This run uses the ASAP7 PDK with modified .lib files. The gates' delay, capacitance and power values were changed, so the results differ from those of the original ASAP7. The other PDK files (.lef, .gds, wire RC) are unchanged.

### src/rtl/param_mod_counter.sv
// Parametrised modulus counter: up/down, parallel load with clamp, ci/co cascade, registered wrap pulse.
// Define PARAM_MOD_COUNTER_SAT_EN for saturating mode (the count holds at the terminal value and wrap never fires).
module param_mod_counter #(
  parameter int     WIDTH   = 8,
  parameter longint MODULUS = 256
) (
  input  logic             clk,
  input  logic             mr,
  input  logic             load,
  input  logic             en,
  input  logic             ci,
  input  logic             up,
  input  logic [WIDTH-1:0] d,
  output logic [WIDTH-1:0] q,
  output logic             tc,
  output logic             co,
  output logic             wrap
);

  generate
    if (WIDTH < 2 || WIDTH > 32) begin : g_bad_width
      $fatal(1, "param_mod_counter: WIDTH=%0d outside 2..32", WIDTH);
    end
    if (MODULUS < 2 || MODULUS > (64'sd1 <<< WIDTH)) begin : g_bad_mod
      $fatal(1, "param_mod_counter: MODULUS=%0d outside 2..2^WIDTH", MODULUS);
    end
  endgenerate

  // The terminal value is held one bit wider so that MODULUS = 2^WIDTH compares exactly.
  localparam logic [WIDTH:0]   LAST   = (WIDTH+1)'(MODULUS - 64'sd1);
  localparam logic [WIDTH-1:0] LAST_Q = LAST[WIDTH-1:0];

  logic [WIDTH-1:0] r_q;
  logic             r_wrap;

  logic             w_at_last;
  logic             w_at_zero;
  logic             w_tc;
  logic             w_step;
  logic [WIDTH-1:0] w_d_clamp;
  logic [WIDTH-1:0] w_q_nxt;
  logic             w_wrap_nxt;

  assign w_at_last = ({1'b0, r_q} == LAST);
  assign w_at_zero = (r_q == '0);
  assign w_tc      = up ? w_at_last : w_at_zero;
  assign w_step    = en & ci;
  assign w_d_clamp = ({1'b0, d} > LAST) ? LAST_Q : d;

  always_comb begin
    w_q_nxt    = r_q;
    w_wrap_nxt = 1'b0;
    if (!load) begin
      w_q_nxt = w_d_clamp;
    end else if (w_step) begin
      if (w_tc) begin
`ifdef PARAM_MOD_COUNTER_SAT_EN
        w_q_nxt = r_q;
`else
        w_q_nxt    = up ? '0 : LAST_Q;
        w_wrap_nxt = 1'b1;
`endif
      end else begin
        w_q_nxt = up ? r_q + WIDTH'(1) : r_q - WIDTH'(1);
      end
    end
  end

  always_ff @(posedge clk or posedge mr) begin
    if (mr) begin
      r_q    <= '0;
      r_wrap <= 1'b0;
    end else begin
      r_q    <= w_q_nxt;
      r_wrap <= w_wrap_nxt;
    end
  end

  assign q    = r_q;
  assign wrap = r_wrap;
  assign tc   = w_tc;
  // co stays combinational so a chain of stages advances on the same edge.
  assign co   = w_tc & w_step;

endmodule

### config.mk
export PLATFORM = asap7
export DESIGN_NAME = param_mod_counter
export DESIGN_NICKNAME = d
export VERILOG_FILES = /design/src/rtl/param_mod_counter.sv
export SDC_FILE = /design/constraint.sdc
export NUM_CORES = 1
export LEC_CHECK = 0
export ABC_AREA = 1
export BUFFER_PORTS_ARGS = -buffer_cell BUFx2_ASAP7_75t_R
export CORE_MARGIN = 2
export CORE_UTILIZATION = 40
export CORNER = TC
export DETAILED_ROUTE_END_ITERATION = 10
export PLACE_DENSITY = 0.66
export SYNTH_ARGS = -nofsm -noshare
export SYNTH_HDL_FRONTEND = slang
export SYNTH_SLANG_ARGS = --single-unit
export TC_NLDM_LIB_FILES = /design/modified/asap7sc7p5t_AO_RVT_TT_nldm_211120.lib /design/modified/asap7sc7p5t_INVBUF_RVT_TT_nldm_220122.lib /design/modified/asap7sc7p5t_OA_RVT_TT_nldm_211120.lib /design/modified/asap7sc7p5t_SIMPLE_RVT_TT_nldm_211120.lib /design/modified/asap7sc7p5t_SEQ_RVT_TT_nldm_220123.lib
### constraint.sdc
# times in ps, capacitances in fF
create_clock -name clk -period 237 [get_ports clk]
set_clock_uncertainty 10 [all_clocks]
set_input_delay 59.25 -clock clk [delete_from_list [all_inputs] [get_ports clk]]
set_output_delay 59.25 -clock clk [all_outputs]
set_load 5 [all_outputs]
### asap7_excerpts/config.mk
# Some lines of asap7/config.mk
# A value set with ?= is a default, which the design's own settings replace.
export DONT_USE_CELLS          = *x1p*_ASAP7* *xp*_ASAP7*
export DONT_USE_CELLS          += SDF* ICG*
export MIN_ROUTING_LAYER       ?= M2
export MIN_CLK_ROUTING_LAYER   ?= M4
export MAX_ROUTING_LAYER       ?= M7
### asap7_excerpts/tech.lef
# Some lines of asap7/lef/asap7_tech_1x_201209.lef
LAYER M2
  TYPE ROUTING ;
  DIRECTION HORIZONTAL ;
  WIDTH 0.018 ;
  PITCH 0.045 0.036 ;
END M2
LAYER M3
  TYPE ROUTING ;
  DIRECTION VERTICAL ;
  PITCH 0.036 ;
  WIDTH 0.018 ;
END M3
LAYER M4
  TYPE ROUTING ;
  DIRECTION HORIZONTAL ;
  PITCH 0.048 ;
  WIDTH 0.024 ;
END M4
LAYER M5
  TYPE ROUTING ;
  DIRECTION VERTICAL ;
  PITCH 0.048 ;
  WIDTH 0.024 ;
END M5
LAYER M6
  TYPE ROUTING ;
  DIRECTION HORIZONTAL ;
  PITCH 0.064 ;
  WIDTH 0.032 ;
END M6
LAYER M7
  TYPE ROUTING ;
  DIRECTION VERTICAL ;
  PITCH 0.064 ;
  WIDTH 0.032 ;
  TYPE ROUTING ;
  DIRECTION VERTICAL ;
END M7
# Some lines of asap7/lef/asap7sc7p5t_28_R_1x_220121a.lef
SITE asap7sc7p5t
  CLASS CORE ;
  SIZE 0.054 BY 0.270 ;
END asap7sc7p5t
### asap7_excerpts/setRC.tcl
# Some lines of asap7/setRC.tcl
# kohm/um and fF/um, for estimates until the routed wires are extracted.
set_layer_rc -layer M2 -resistance 4.62311E-02 -capacitance 1.84542E-01
set_layer_rc -layer M3 -resistance 3.63251E-02 -capacitance 1.53955E-01
set_layer_rc -layer M4 -resistance 2.03083E-02 -capacitance 1.89434E-01
set_layer_rc -layer M5 -resistance 1.93005E-02 -capacitance 1.71593E-01
set_layer_rc -layer M6 -resistance 1.18619E-02 -capacitance 1.76146E-01
set_layer_rc -layer M7 -resistance 1.25311E-02 -capacitance 1.47030E-01
set_wire_rc -signal -resistance 3.23151E-02 -capacitance 1.73323E-01
set_wire_rc -clock -resistance 5.13971E-02 -capacitance 1.44549E-01
### asap7_excerpts/modified/cells.lib
/* Modified .lib (not the original ASAP7 values) */
/* Excerpt of the modified library that the flow read. It holds, for a selection of cell families,
   the type with the most instances after synthesis of the first run. Some cells of the worst setup
   path after synthesis of the first run are included. Delay tables are given for some arcs of that
   path, cut to the rows and columns near its slews and loads. Further tables are examples, with
   their first few index points only. Units and nominal conditions, the same in each file, are given
   once. Other cells, attributes and tables are omitted. */
/* /design/modified/asap7sc7p5t_AO_RVT_TT_nldm_211120.lib (modified) */
library (asap7sc7p5t_AO_RVT_TT_nldm_211120) {
  delay_model : table_lookup;
  capacitive_load_unit (1,ff);
  leakage_power_unit : "1pW";
  time_unit : "1ps";
  voltage_unit : "1V";
  input_threshold_pct_fall : 50;
  input_threshold_pct_rise : 50;
  nom_voltage : 0.7;
  output_threshold_pct_fall : 50;
  output_threshold_pct_rise : 50;
  slew_lower_threshold_pct_fall : 10;
  slew_lower_threshold_pct_rise : 10;
  slew_upper_threshold_pct_fall : 90;
  slew_upper_threshold_pct_rise : 90;
  lu_table_template (delay_template_7x7_x1) {
    variable_1 : input_net_transition;
    variable_2 : total_output_net_capacitance;
  }
  cell (AO21x1_ASAP7_75t_R) {
    area : 0.08748;
    leakage_power () {
      value : 106.773;
    }
    pin (Y) {
      direction : output;
      function : "(A1 * A2) + (B)";
      max_capacitance : 46.08;
      timing () {
        related_pin : "A2";
        timing_sense : positive_unate;
        timing_type : combinational;
        cell_rise (delay_template_7x7_x1) {
          index_1 ("5, 10, 20");
          index_2 ("5.76, 11.52");
          values ( \
            "40.2434, 64.5918", \
            "41.8832, 66.2384", \
            "44.9827, 69.3611" \
          );
        }
      }
    }
    pin (A1) {
      direction : input;
      capacitance : 0.66167;
    }
    pin (A2) {
      direction : input;
      capacitance : 0.678324;
    }
    pin (B) {
      direction : input;
      capacitance : 0.679177;
    }
  }
}
/* /design/modified/asap7sc7p5t_INVBUF_RVT_TT_nldm_220122.lib (modified) */
library (asap7sc7p5t_INVBUF_RVT_TT_nldm_211120) {
  lu_table_template (delay_template_7x7_x1) {
    variable_1 : input_net_transition;
    variable_2 : total_output_net_capacitance;
  }
  cell (BUFx12f_ASAP7_75t_R) {
    area : 0.26244;
    leakage_power () {
      value : 851.287;
    }
    pin (Y) {
      direction : output;
      function : "A";
      max_capacitance : 368.64;
      timing () {
        related_pin : "A";
        timing_sense : positive_unate;
        timing_type : combinational;
        cell_rise (delay_template_7x7_x1) {
          index_1 ("5, 10, 20");
          index_2 ("5.76, 11.52, 23.04");
          values ( \
            "14.4269, 16.8864, 21.1583", \
            "16.1129, 18.5696, 22.8461", \
            "19.1843, 21.6292, 25.9087" \
          );
        }
      }
    }
    pin (A) {
      direction : input;
      capacitance : 3.20975;
    }
  }
  cell (INVx1_ASAP7_75t_R) {
    area : 0.04374;
    leakage_power () {
      value : 47.5777;
    }
    pin (Y) {
      direction : output;
      function : "!A";
      max_capacitance : 46.08;
      timing () {
        related_pin : "A";
        timing_sense : negative_unate;
        timing_type : combinational;
        cell_rise (delay_template_7x7_x1) {
          index_1 ("40, 80");
          index_2 ("5.76, 11.52, 23.04");
          values ( \
            "55.547, 86.8931, 149.839", \
            "75.5042, 108.355, 171.012" \
          );
        }
      }
    }
    pin (A) {
      direction : input;
      capacitance : 0.626127;
    }
  }
}
/* /design/modified/asap7sc7p5t_OA_RVT_TT_nldm_211120.lib (modified) */
library (asap7sc7p5t_OA_RVT_TT_nldm_211120) {
  lu_table_template (delay_template_7x7_x1) {
    variable_1 : input_net_transition;
    variable_2 : total_output_net_capacitance;
  }
  cell (OA21x2_ASAP7_75t_R) {
    area : 0.10206;
    leakage_power () {
      value : 247.173;
    }
    pin (Y) {
      direction : output;
      function : "(A1 * B) + (A2 * B)";
      max_capacitance : 92.16;
      timing () {
        related_pin : "A1";
        timing_sense : positive_unate;
        timing_type : combinational;
        cell_rise (delay_template_7x7_x1) {
          index_1 ("5, 10, 20");
          index_2 ("1.44, 2.88, 5.76");
          values ( \
            "25.6626, 30.1495, 37.9372", \
            "27.513, 31.9968, 39.7749", \
            "31.5404, 35.9562, 43.748" \
          );
        }
      }
    }
    pin (A1) {
      direction : input;
      capacitance : 0.73773;
    }
    pin (A2) {
      direction : input;
      capacitance : 0.777905;
    }
    pin (B) {
      direction : input;
      capacitance : 0.76163;
    }
  }
}
/* /design/modified/asap7sc7p5t_SIMPLE_RVT_TT_nldm_211120.lib (modified) */
library (asap7sc7p5t_SIMPLE_RVT_TT_nldm_211120) {
  lu_table_template (delay_template_7x7_x1) {
    variable_1 : input_net_transition;
    variable_2 : total_output_net_capacitance;
  }
  power_lut_template (power_template_7x7_x1) {
    variable_1 : input_transition_time;
    variable_2 : total_output_net_capacitance;
  }
  cell (AND2x2_ASAP7_75t_R) {
    area : 0.08748;
    leakage_power () {
      value : 160.271;
    }
    pin (Y) {
      direction : output;
      function : "(A * B)";
      max_capacitance : 92.16;
      timing () {
        related_pin : "B";
        timing_sense : positive_unate;
        timing_type : combinational;
        cell_rise (delay_template_7x7_x1) {
          index_1 ("40, 80, 160");
          index_2 ("2.88, 5.76");
          values ( \
            "31.8663, 38.037", \
            "38.4426, 44.6604", \
            "47.2349, 53.4933" \
          );
        }
      }
    }
    pin (A) {
      direction : input;
      capacitance : 0.594491;
    }
    pin (B) {
      direction : input;
      capacitance : 0.647376;
    }
  }
  cell (AND5x1_ASAP7_75t_R) {
    area : 0.11664;
    pin (Y) {
      direction : output;
      function : "(A * B * C * D * E)";
      max_capacitance : 368.64;
      timing () {
        related_pin : "C";
        timing_sense : positive_unate;
        timing_type : combinational;
        cell_rise (delay_template_7x7_x1) {
          index_1 ("80, 160");
          index_2 ("5.76, 11.52");
          values ( \
            "69.7846, 92.8032", \
            "78.5805, 101.812" \
          );
        }
      }
    }
    pin (A) {
      direction : input;
      capacitance : 0.634008;
    }
    pin (B) {
      direction : input;
      capacitance : 0.575224;
    }
    pin (C) {
      direction : input;
      capacitance : 0.574083;
    }
    pin (D) {
      direction : input;
      capacitance : 0.575853;
    }
    pin (E) {
      direction : input;
      capacitance : 0.62118;
    }
  }
  cell (FAx1_ASAP7_75t_R) {
    area : 0.20412;
    leakage_power () {
      value : 165.507;
    }
    pin (CON) {
      direction : output;
      function : "(!A * !B) + (!A * !CI) + (!B * !CI)";
      max_capacitance : 46.08;
      timing () {
        related_pin : "A";
        timing_sense : negative_unate;
        timing_type : combinational;
        cell_rise (delay_template_7x7_x1) {
          index_1 ("5, 10");
          index_2 ("0.72, 1.44, 2.88");
          values ( \
            "17.4864, 22.6159, 32.819", \
            "18.9429, 24.1214, 34.312" \
          );
        }
      }
    }
    pin (SN) {
      direction : output;
      function : "(A * B * !CI) + (A * !B * CI) + (!A * B * CI) + (!A * !B * !CI)";
      max_capacitance : 46.08;
    }
    pin (A) {
      direction : input;
      capacitance : 2.5212;
    }
    pin (B) {
      direction : input;
      capacitance : 2.75546;
    }
    pin (CI) {
      direction : input;
      capacitance : 2.06235;
    }
  }
  cell (NAND2x1_ASAP7_75t_R) {
    area : 0.08748;
    leakage_power () {
      value : 118.606;
    }
    pin (Y) {
      direction : output;
      function : "(!A) + (!B)";
      max_capacitance : 46.08;
      timing () {
        related_pin : "A";
        timing_sense : negative_unate;
        timing_type : combinational;
        cell_rise (delay_template_7x7_x1) {
          index_1 ("5, 10, 20");
          index_2 ("0.72, 1.44");
          values ( \
            "11.4148, 14.6754", \
            "13.3018, 16.6694", \
            "17.3258, 20.63" \
          );
        }
      }
      internal_power () {
        related_pin : "B";
        rise_power (power_template_7x7_x1) {
          index_1 ("5, 10, 20");
          index_2 ("0.72, 1.44, 2.88");
          values ( \
            "0.145421, 0.151206, 0.155891", \
            "0.1397, 0.144233, 0.149475", \
            "0.134041, 0.137489, 0.142713" \
          );
        }
      }
    }
    pin (A) {
      direction : input;
      capacitance : 1.11891;
    }
    pin (B) {
      direction : input;
      capacitance : 1.11907;
    }
  }
  cell (NOR2x1_ASAP7_75t_R) {
    area : 0.08748;
    leakage_power () {
      value : 68.1121;
    }
    pin (Y) {
      direction : output;
      function : "(!A * !B)";
      max_capacitance : 46.08;
      timing () {
        related_pin : "A";
        timing_sense : negative_unate;
        timing_type : combinational;
        cell_rise (delay_template_7x7_x1) {
          index_1 ("5, 10");
          index_2 ("0.72, 1.44, 2.88");
          values ( \
            "9.11622, 11.872, 17.301", \
            "10.5931, 13.3707, 18.8279" \
          );
        }
      }
      internal_power () {
        related_pin : "B";
        rise_power (power_template_7x7_x1) {
          index_1 ("5, 10");
          index_2 ("0.72, 1.44, 2.88");
          values ( \
            "0.191588, 0.195343, 0.198041", \
            "0.185514, 0.191292, 0.192894" \
          );
        }
      }
    }
    pin (A) {
      direction : input;
      capacitance : 1.13154;
    }
    pin (B) {
      direction : input;
      capacitance : 1.14941;
    }
  }
  cell (OR2x2_ASAP7_75t_R) {
    area : 0.08748;
    leakage_power () {
      value : 208.759;
    }
    pin (Y) {
      direction : output;
      function : "(A) + (B)";
      max_capacitance : 92.16;
      timing () {
        related_pin : "A";
        timing_sense : positive_unate;
        timing_type : combinational;
        cell_rise (delay_template_7x7_x1) {
          index_1 ("5, 10");
          index_2 ("1.44, 2.88");
          values ( \
            "16.4473, 19.4463", \
            "18.0155, 21.0287" \
          );
        }
      }
    }
    pin (A) {
      direction : input;
      capacitance : 0.53712;
    }
    pin (B) {
      direction : input;
      capacitance : 0.55201;
    }
  }
  cell (TIEHIx1_ASAP7_75t_R) {
    area : 0.04374;
    leakage_power () {
      value : 0.569941;
    }
    pin (H) {
      direction : output;
      function : "1";
    }
  }
  cell (XOR2x2_ASAP7_75t_R) {
    area : 0.16038;
    leakage_power () {
      value : 201.008;
    }
    pin (Y) {
      direction : output;
      function : "(A * !B) + (!A * B)";
      max_capacitance : 92.16;
      timing () {
        related_pin : "A";
        timing_sense : positive_unate;
        timing_type : combinational;
        when : "!B";
        cell_rise (delay_template_7x7_x1) {
          index_1 ("5, 10");
          index_2 ("1.44, 2.88");
          values ( \
            "35.3879, 41.3895", \
            "37.2411, 43.2386" \
          );
        }
      }
    }
    pin (A) {
      direction : input;
      capacitance : 1.27076;
    }
    pin (B) {
      direction : input;
      capacitance : 1.3414;
    }
  }
}
/* /design/modified/asap7sc7p5t_SEQ_RVT_TT_nldm_220123.lib (modified) */
library (asap7sc7p5t_SEQ_RVT_TT_nldm_220123) {
  lu_table_template (delay_template_7x7) {
    variable_1 : input_net_transition;
    variable_2 : total_output_net_capacitance;
  }
  power_lut_template (passive_power_template_7x1) {
    variable_1 : input_transition_time;
  }
  cell (DFFASRHQNx1_ASAP7_75t_R) {
    area : 0.37908;
    leakage_power () {
      value : 328.953;
    }
    pin (QN) {
      direction : output;
      function : "IQN";
      max_capacitance : 46.08;
      timing () {
        related_pin : "CLK";
        timing_sense : non_unate;
        timing_type : rising_edge;
        cell_fall (delay_template_7x7) {
          index_1 ("5, 10");
          index_2 ("2.88, 5.76, 11.52");
          values ( \
            "55.7894, 66.9356, 84.8758", \
            "57.2247, 68.3708, 86.315" \
          );
        }
      }
    }
    pin (CLK) {
      direction : input;
      capacitance : 0.532334;
      internal_power () {
        when : "(!D * !RESETN * !SETN * !QN)";
        rise_power (passive_power_template_7x1) {
          index_1 ("5, 10");
          values ( \
            "0.232302, 0.229774" \
          );
        }
      }
    }
    pin (D) {
      direction : input;
      capacitance : 0.645931;
    }
    pin (RESETN) {
      direction : input;
      capacitance : 0.850758;
    }
    pin (SETN) {
      direction : input;
      capacitance : 1.24137;
    }
    ff (IQN,IQNN) {
      clear : "!SETN";
      clocked_on : "CLK";
      next_state : "!D";
      preset : "!RESETN";
    }
  }
}
# results with the modified .lib
# Use of the excerpt's cells after synthesis of the first run
synth_cell_usage:
  columns: ["cell_type", "n", "area_um2"]
  rows:
  - ["NOR2x1", 12, 1.050]
  - ["NAND2x1", 10, 0.875]
  - ["INVx1", 10, 0.437]
  - ["DFFASRHQNx1", 9, 3.412]
  - ["AND2x2", 7, 0.612]
  - ["AO21x1", 7, 0.612]
  - ["OR2x2", 6, 0.525]
  - ["OA21x2", 3, 0.306]
  - ["XOR2x2", 2, 0.321]
  - ["BUFx12f", 1, 0.262]
  - ["FAx1", 1, 0.204]
  - ["AND5x1", 1, 0.117]
  - ["TIEHIx1", 1, 0.044]
  - ["types not in the excerpt (15)", 36, 4.418]
  - ["all cells", 106, 13.195]

# Worst setup path after synthesis of the first run, arc by arc
# Ideal clock, no wire load.
synth_path_start:
  path_kind: "reg-to-output"
  launch_clk_at_ps: 0.0
synth_arcs:
  columns: ["cell_type", "arc", "edges", "in_slew_ps", "fanout", "output_load_fF", "arc_delay_ps"]
  rows:
  - ["DFFASRHQNx1", "CLK->QN", "rise->fall", 0.0, 4, 5.23, 63.5]
  - ["INVx1", "A->Y", "fall->rise", 44.1, 4, 6.72, 62.8]
  - ["AND5x1", "C->Y", "rise->rise", 90.4, 1, 0.68, 50.6]
  - ["AO21x1", "A2->Y", "rise->rise", 17.3, 3, 6.29, 46.4]
  - ["AND2x2", "B->Y", "rise->rise", 62.4, 1, 5.00, 40.1]
synth_capture:
  arrival_time_ps: 263.4
  required_time_ps: 167.8
  setup_slack_ps: -95.7

# results with the modified .lib
==> impl_metrics.tcl, run 1 <==
set metrics [dict create \
    die_h_um 9.74 \
    rsz0062_at_grt "yes" \
    dr.pass1.iters 4 \
    setup_ws_ps -71.3 \
    period_share_pct 130 \
    io_pins 25 \
    clock_path_buffers 2 \
    hpwl_um 273 \
    ant_nets 0 \
    clkTransAtPathRegs_ps 21 \
    worstSetupPathType "reg2out" \
    ys_warn_count 1 \
    grt_pass1_wl_um 515 \
    synth_area_leader_cell "DFFASRHQNx1" \
    synth_top_area_share_pct 25.9 \
    cts_buffers 3 \
    fp.dieArea_sq_um 94.9 \
    std_cell_rows 20 \
    design_area_sq_um 20.4 \
    hold_violations 0 \
    fin_crit_ps 308 \
    seq_area_frac_synth_pct 25.9 \
    clkSinkCount 9 \
    dp_cells 205 \
    postRouteWirelength_um 331 \
    r2r_start "q[2]$_DFFE_PP0P_" \
    cts_root_buf "BUFx2" \
    initial_utilization_pct 43.1 \
    antenna_cells 0 \
    setup_viol 12 \
    detail_route.drc_violations 0 \
    hold_class "in2reg" \
    layout-drive-gt1-share_pct 57.1 \
    grtUsageTotal_pct 4.25 \
    syn2layout_area_growth_pct 54.3 \
    grt_max_degree 10 \
    synth.distinct_cells 28 \
    wl_per_cell_um 1.54 \
    synthCells 106 \
    wl_m2_um 120 \
    coreArea_sq_um 30.6 \
    synth_area_leaders "DFFASRHQNx1, NOR2x1, NAND2x1" \
    arrival_ps 239 \
    die_x_um 9.74 \
    endpoint_kind "output pin" \
    syn_avg_cell_area_sq_um 0.124 \
    drt_iter0_markers 2 \
    cts_tree "done" \
    placed_area_sq_um 18.9 \
    netlist_area_sq_um 13.2 \
    route.m3.wl_um 158 \
    violations "setup timing" \
    min_to "q[7]$_DFFE_PP0P_" \
    final_cells 215 \
    peakVddDrop_mv 6.50 \
    power_leakage_nw 16.7 \
    cts.hold.buffers_added 0 \
    htreeDepth 1 \
    layout.nets 191 \
    cp-start-kind "register" \
    synth_ff_type "DFFASRHQNx1" \
    port_buffers 24 \
    status "complete, but fails checks" \
    grt_pass1_vias 1131 \
    tightest_slew_ps 124 \
    dp_slack_ps -52.7 \
    place_congestion 0.518 \
    routed_via_density 5.44 \
    synth-async-reset-ratio_pct 100 \
    timing.hold.ws_ps 32.5 \
    drv_cap 0 \
    ys_ff_latch 9 \
    worstPathRequired_ps 168 \
    r2r-end "q[7]$_DFFE_PP0P_" \
    min_from "d[7]" \
    reg2reg_depth 9 \
    cp_max_fo 3 \
    max_freq_ghz 3.24 \
    r2r_slack_ps -25 \
    slew_headroom_pct 61.1 \
    m4_length_um 34 \
    overflow 0 \
    clk_latency_ps 40 \
    drv_slew 0 \
    hold_depth 3 \
    power_density_nw_per_um2 11200 \
    vias 1169 \
]
-- layout by cell type (no fill, tap or decap), drive strengths merged --
master | synthesis | routed
AOI22 | 2 | 2
OR3 | 2 | 2
INV | 15 | 16
DFFASRHQN | 9 | 9
FA | 1 | 1
AO21 | 7 | 7
AND2 | 8 | 8
AOI21 | 6 | 6
NOR2 | 13 | 13
AO31 | 2 | 2
OR5 | 1 | 1
AND5 | 1 | 1
OR2 | 6 | 6
NAND2 | 14 | 14
TIEHI | 1 | 9
AO22 | 4 | 4
AO221 | 1 | 1
BUF | 1 | 61
OA21 | 3 | 3
OAI21 | 2 | 2
AND3 | 3 | 3
XOR2 | 3 | 3
NOR3 | 1 | 1
-- worst max path at each step --
stage          cells past startpoint                to             start
6_report                           6                co  q[4]$_DFFE_PP0P_
3_3_place_gp                       9  q[7]$_DFFE_PP0P_                up
5_1_grt                            6                co  q[4]$_DFFE_PP0P_
2_1_floorplan                      5                co  q[1]$_DFFE_PP0P_
4_1_cts                            6                co  q[4]$_DFFE_PP0P_
3_5_place_dp                       9  q[7]$_DFFE_PP0P_                up
-- metal layers --
layer	track usage [%]	up-vias	share of wire, %
M1	-	474	-
M2	8.19	618	36
M3	8.30	61	48
M4	2.12	16	10
M5	2.15	0	5.4
M6	0	0	0
M7	0	-	0
-- flip-flops by register name, summed over array words and instances (netlist names) --
name	cells
wrap	1
q	8
-- worst max-delay path, stage by stage, from the launching register on --
cell         delay, ps
DFFASRHQNx1         64
NAND2x1             29
OR3x1               23
NOR2x1              11
AO21x2              32
AND2x4              21
BUFx6f              18
-- synth_stat cells (all sizes together), types with 2 or more instances --
cell / number
AO21: 7
AOI22: 2
OR2: 6
DFFASRHQN: 9
NOR2: 13
AND3: 3
XOR2: 3
OAI21: 2
OA21: 3
INV: 15
OR3: 2
NAND2: 14
AO22: 4
AOI21: 6
AO31: 2
AND2: 8
-- through the flow --
| stage | utilization (%) | power, mW | setup TNS, ps |
|---|---|---|---|
| after floorplan | - | 0.126 | -104 |
| after global placement | 61.8 | 0.173 | -349 |
| after global routing | 66.5 | 0.236 | -347 |
| after detailed placement | 61.8 | 0.174 | -363 |
| after CTS | 65.2 | 0.221 | -262 |
| final | 66.5 | 0.228 | -263 |
-- power breakdown --
part | internal [mW] | switching (mW)
sequential | 0.0361 | 0.00641
combinational | 0.0717 | 0.0773
clock | 0.0168 | 0.0200
total | 0.125 | 0.104
-- logic make-up (layout without fill, tap and decap cells) --
| kind of cell | after synthesis | count (layout) | synth area share (%) |
|---|---|---|---|
| adder cells (fa/ha/maj) | 1 | 1 | 1.55 |
| AND/OR/NAND/NOR | 49 | 49 | 36.1 |
| XOR/XNOR | 3 | 3 | 3.76 |
| other | 1 | 9 | 0.331 |
| flip-flops | 9 | 9 | 25.9 |
| AO/OA/AOI/OAI | 27 | 27 | 24.9 |
| buffers and inverters | 16 | 77 | 7.51 |
-- final cells by class --
cell class | count | area, sq um
fillers | 189 | 10.3
multi-input cells | 80 | 8.94
repair buffers | 58 | 5.32
flip-flops and latches | 9 | 3.41
well taps | 40 | 1.17
inverters | 15 | 0.860
tie cells | 9 | 0.394
clock buffers | 3 | 0.219
clock inverters | 1 | 0.0437
-- timing repair --
item,in CTS,in global routing
setup endpoints to repair,13,15
endpoints found under the hold margin,0,0
pin swaps,9,15
setup buffers,6,4
resized for setup,18,4
No activity file was read; power rests on OpenSTA's default activity.
==> run 2, diff against run 1 <==
--- a/config.mk
+++ b/config.mk
@@ -7,11 +7,14 @@
 export LEC_CHECK = 0
 export ABC_AREA = 1
 export BUFFER_PORTS_ARGS = -buffer_cell BUFx2_ASAP7_75t_R
+export CELL_PAD_IN_SITES_DETAIL_PLACEMENT = 1
+export CELL_PAD_IN_SITES_GLOBAL_PLACEMENT = 1
 export CORE_MARGIN = 2
-export CORE_UTILIZATION = 40
+export CORE_UTILIZATION = 37
 export CORNER = TC
 export DETAILED_ROUTE_END_ITERATION = 10
-export PLACE_DENSITY = 0.66
+export PLACE_DENSITY_LB_ADDON = 0.1
+export SKIP_LAST_GASP = 1
 export SYNTH_ARGS = -nofsm -noshare
 export SYNTH_HDL_FRONTEND = slang
 export SYNTH_SLANG_ARGS = --single-unit
# results with the modified .lib
==> impl_metrics.tcl, run 2 (synthesized netlist as in run 1, its figures left out) <==
set metrics [dict create \
    power_mw 0.246 \
    std_cell_rows 21 \
    design_area_sq_um 21.3 \
    violations "setup timing" \
    cp_num_cells 6 \
    clkTransAtPathRegs_ps 22 \
    layout.nets 198 \
    drv_cap 0 \
    die_x_um 9.97 \
    arrival_ps 241 \
    drv_slew 0 \
    reg2reg_depth 10 \
    top_usage_layer "M3" \
    clk_latency_ps 41 \
    clock_path_buffers 2 \
    postRouteWirelength_um 406 \
    timing.hold.ws_ps 32.4 \
    io_pins 25 \
    port_buffers 24 \
    final_common_cell "BUFx3" \
    overflow 0 \
    vias 1269 \
    power_density_nw_per_um2 11500 \
    placed_area_sq_um 19.3 \
    detail_route.drc_violations 0 \
    grtUsageTotal_pct 4.89 \
    hpwl_um 317 \
    status "complete, but fails checks" \
    final_cells 224 \
    initial_utilization_pct 39.5 \
    grt_max_degree 10 \
    die_h_um 9.97 \
    layout-drive-gt1-share_pct 59.9 \
    use_m2_pct 8.89 \
    dp_cells 211 \
    m3_usage_pct 11.4 \
    cp_max_fo 3 \
    grt.m4_usage_pct 1.95 \
    cts_root_buf "BUFx2" \
    antenna_cells 0 \
    slew_headroom_pct 60.6 \
    crit_path_cell_trace "INVx3 -> OR5x1 -> NOR2x1 -> AO21x2 -> AND2x4 -> BUFx6f" \
    crit_path_top_delay_cell "DFFASRHQNx1" \
    hold_class "in2reg" \
    grt_pass1_wl_um 620 \
    wl_per_cell_um 1.81 \
    power_leakage_nw 17.9 \
    max_freq_ghz 3.22 \
    fp.dieArea_sq_um 99.4 \
    fin_crit_ps 311 \
    cts_buffers 3 \
    cts_tree "done" \
    peakVddDrop_mv 6.58 \
    coreArea_sq_um 33.4 \
    cts.hold.buffers_added 0 \
    period_share_pct 131 \
    drt_iter0_markers 23 \
    largest_reg_flops 8 \
    setup_viol 12 \
    worstSetupPathType "reg2out" \
    hold_depth 3 \
    tightest_slew_ps 126 \
    hold_violations 0 \
    cpLargestDelayFamily "simple AND/OR/NAND/NOR gates" \
    dr.pass1.iters 3 \
    place_congestion 0.506 \
    worstPathRequired_ps 168 \
    final_util_pct 63.9 \
    ant_nets 0 \
    rsz0062_at_grt "yes" \
    endpoint_kind "output pin" \
    syn2layout_area_growth_pct 61.7 \
    clkSinkCount 9 \
    htreeDepth 1 \
    grt_pass1_vias 1296 \
    setup_ws_ps -73.6 \
    crit_buf_inv 2 \
    fillers 278 \
    routed_via_density 5.67 \
    final_cell_mix "BUFx3, BUFx2, NOR2x1, BUFx6f" \
    slowest_delay_ps 66 \
    cp-start-kind "register" \
]
[run 2: cell count changes in the layout (fill, tap and decap cells not counted), sizes merged]
cell | before | now
BUF | 61 | 68
[run 2: repair_timing]
item                                    CTS  global route
resized for setup                        23             7
setup buffers                             7             9
endpoints found under the setup margin   14            16
pin swaps                                17            17
cloned                                    0             0
[run 2: path summary, 6_finish.rpt]
path,start,end,slack (ps)
setup reg to reg,q[6]$_DFFE_PP0P_,q[7]$_DFFE_PP0P_,-29
hold / removal,d[6],q[6]$_DFFE_PP0P_,32
hold reg to reg,q[0]$_DFFE_PP0P_,q[0]$_DFFE_PP0P_,91
setup / recovery,q[6]$_DFFE_PP0P_,co,-74
max in group asynchronous,mr,q[3]$_DFFE_PP0P_,150
min in group asynchronous,mr,q[6]$_DFFE_PP0P_,44
[run 2: final cells by class]
cell class	instances	area (sq um)	area share, %
Clock buffer	3	0.219	1.03
Clock inverter	1	0.0437	0.205
Inverter	15	0.860	4.03
Multi-Input combinational cell	80	9.05	42.4
Sequential cell	9	3.41	16.0
Tap cell	42	1.22	5.74
Tie cell	9	0.394	1.85
Timing Repair Buffer	65	6.12	28.7
[run 2: through the flow]
stage / setup slack, ps / TNS [ps]
2_1_floorplan: -51.3 / -104
3_3_place_gp: -47.5 / -357
3_5_place_dp: -51.4 / -386
4_1_cts: -70.5 / -278
5_1_grt: -80.6 / -399
6_report: -73.6 / -321
[run 2: layer usage]
layer	share of wire, %	wire length (um)
M7	0	0
M2	33	136
M3	54	221
M4	7.9	32
M5	3.7	15
M6	0	0
[run 2: where the power goes]
part,internal (mW),leakage [nW],switching [mW]
clock network,0.0168,0.237,0.0206
logic,0.0825,15.9,0.0832
registers,0.0361,1.75,0.00673
total,0.135,17.9,0.111
[run 2: worst min-delay path, delay by kind of cell]
kind,cells,cell delay [ps]
AOI/OAI and AO/OA,2,21
buffers and inverters,1,15
==> run 3, diff against run 2 <==
--- a/config.mk
+++ b/config.mk
@@ -12,8 +12,10 @@
 export CORE_MARGIN = 2
 export CORE_UTILIZATION = 37
 export CORNER = TC
+export CTS_CLUSTER_DIAMETER = 20
 export DETAILED_ROUTE_END_ITERATION = 10
 export PLACE_DENSITY_LB_ADDON = 0.1
+export SETUP_SLACK_MARGIN = 30.0
 export SKIP_LAST_GASP = 1
 export SYNTH_ARGS = -nofsm -noshare
 export SYNTH_HDL_FRONTEND = slang
# results with the modified .lib
==> impl_metrics.tcl, run 3 (synthesized netlist as in run 1, its figures left out) <==
set metrics [dict create \
    drv_slew 0 \
    peakVddDrop_mv 6.50 \
    drt_iter0_markers 15 \
    crit_path_top_delay_cell "DFFASRHQNx1" \
    coreArea_sq_um 33.4 \
    r2r-end "q[6]$_DFFE_PP0P_" \
    final_cells 224 \
    io_pins 25 \
    p_clk_share_pct 15.6 \
    cpLargestDelayFamily "simple AND/OR/NAND/NOR gates" \
    r2r_slack_ps -36 \
    arrival_ps 243 \
    ant_nets 0 \
    hold_class "in2reg" \
    cts_buffers 3 \
    fillers 285 \
    place_congestion 0.500 \
    setup_viol 14 \
    dp_cells 211 \
    crit_end "co" \
    period_share_pct 132 \
    dr.pass1.iters 4 \
    grt_pass1_vias 1211 \
    final_common_cell "BUFx3" \
    timing.hold.ws_ps 32.5 \
    tightest_slew_ps 129 \
    slew_headroom_pct 59.8 \
    route.m3.wl_um 208 \
    layout-drive-gt1-share_pct 59.9 \
    wl_per_cell_um 1.79 \
    clock_path_buffers 2 \
    cp_max_fo 4 \
    cts_root_buf "BUFx2" \
    crit_buf_inv 1 \
    final_cell_mix "BUFx3, BUFx2, NOR2x1" \
    antenna_cells 0 \
    drv_cap 0 \
    wl_m2_um 143 \
    p_switching_mw 0.110 \
    endpoint_kind "output pin" \
    port_buffers 24 \
    ff_latch_area_sq_um 3.41 \
    std_cell_rows 21 \
    design_area_sq_um 21.2 \
    setup_ws_ps -75.0 \
    largest_reg_flops 8 \
    layout.nets 198 \
    hold_violations 0 \
    status "complete, but fails checks" \
    worstPathRequired_ps 168 \
    cts_tree "done" \
    overflow 0 \
    crit_path_cell_trace "NAND2x1 -> OR3x1 -> NOR2x1 -> AO21x2 -> AND2x4 -> BUFx6f" \
    r2r_start "q[0]$_DFFE_PP0P_" \
    p_sw_share_pct 45.3 \
    grt_pass1_wl_um 612 \
    grt_max_degree 10 \
    clkSinkCount 9 \
    grtUsageTotal_pct 4.91 \
    fp.dieArea_sq_um 99.4 \
    crit_start "q[4]$_DFFE_PP0P_" \
    violations "setup timing" \
    combPwrFrac_pct 66.8 \
    placed_area_sq_um 19.3 \
    die_x_um 9.97 \
    intPower_mw 0.133 \
    die_h_um 9.97 \
    m4_length_um 35 \
    slowest_delay_ps 68 \
    max_freq_ghz 3.21 \
    initial_utilization_pct 39.5 \
    postRouteWirelength_um 401 \
    routed_via_density 5.45 \
    fin_crit_ps 312 \
    rsz0062_at_grt "yes" \
    clkTransAtPathRegs_ps 22 \
    power_mw 0.243 \
    detail_route.drc_violations 0 \
    htreeDepth 1 \
    vias 1221 \
    cp-start-kind "register" \
    power_density_nw_per_um2 11500 \
    pwr-share-seq_pct 17.6 \
    final_util_pct 63.6 \
    hpwl_um 317 \
    power_leakage_nw 17.7 \
    reg2reg_depth 8 \
    clk_latency_ps 40 \
    multi_input_area_sq_um 9.05 \
    syn2layout_area_growth_pct 60.8 \
    cp_num_cells 6 \
    worstSetupPathType "reg2out" \
]
[run 3: cell count changes in the layout (fill, tap and decap cells not counted)]
cell and change:
BUFx4f -1, BUFx2 +2, BUFx6f -1
[run 3: repair_timing]
action,4_1_cts,5_1_grt
hold buffers,0,0
setup buffers,2,7
setup endpoints to repair,17,19
gates resized for setup,20,3
gates cloned,0,0
pin swaps,16,12
[run 3: worst min-delay path by stage]
| stage | cells past startpoint | from | slack, ps | end |
|---|---|---|---|---|
| after CTS | 3 | d[7] | 32 | q[7]$_DFFE_PP0P_ |
| after floorplan | 2 | d[7] | 59 | q[7]$_DFFE_PP0P_ |
| after global placement | 3 | d[7] | 78 | q[7]$_DFFE_PP0P_ |
| final | 3 | d[7] | 32 | q[7]$_DFFE_PP0P_ |
| after global routing | 3 | d[7] | 32 | q[7]$_DFFE_PP0P_ |
| after detailed placement | 2 | q[2]$_DFFE_PP0P_ | 79 | q[2]$_DFFE_PP0P_ |
[run 3: area by class of cell]
| cell class | count | area share, % |
|---|---|---|
| tap | 42 | 5.77 |
| tie | 9 | 1.86 |
| clock inverter | 1 | 0.206 |
| inverter | 15 | 4.05 |
| multi-input combinational | 80 | 42.7 |
| sequential | 9 | 16.1 |
| timing repair buffer | 65 | 28.3 |
| clock buffer | 3 | 1.03 |
[run 3: power groups by stage]
stage / Combinational [mW] / Clock, mW / Sequential (mW)
2_1_floorplan: 0.0785 / 0 / 0.0470
3_3_place_gp: 0.135 / 0 / 0.0442
3_5_place_dp: 0.137 / 0 / 0.0443
4_1_cts: 0.152 / 0.0375 / 0.0428
5_1_grt: 0.169 / 0.0394 / 0.0432
6_report: 0.163 / 0.0379 / 0.0428
[run 3: through the flow]
stage                     TNS [ps]  setup WS [ps]
final                         -412          -75.0
after global routing          -505          -81.3
after CTS                     -320          -78.4
after detailed placement      -374          -50.1
after global placement        -358          -48.7
after floorplan               -103          -51.3
[run 3: layer usage]
| metal | GRT usage [%] | vias up | part of all wire [%] |
|---|---|---|---|
| M4 | 2.24 | 15 | 8.7 |
| M6 | 0 | 0 | 0 |
| M3 | 10.6 | 53 | 52 |
| M5 | 1.33 | 0 | 3.5 |
| M7 | 0 | - | 0 |
| M1 | - | 488 | - |
| M2 | 9.53 | 665 | 36 |
[run 3: worst reg2reg max path, delay by kind of cell, from the launching register on]
family / cells / stage delay, ps
buf+inv: 2 / 45
compound gates: 3 / 66
simple gates: 2 / 38
flops: 1 / 61
fa+ha+maj: 1 / 39
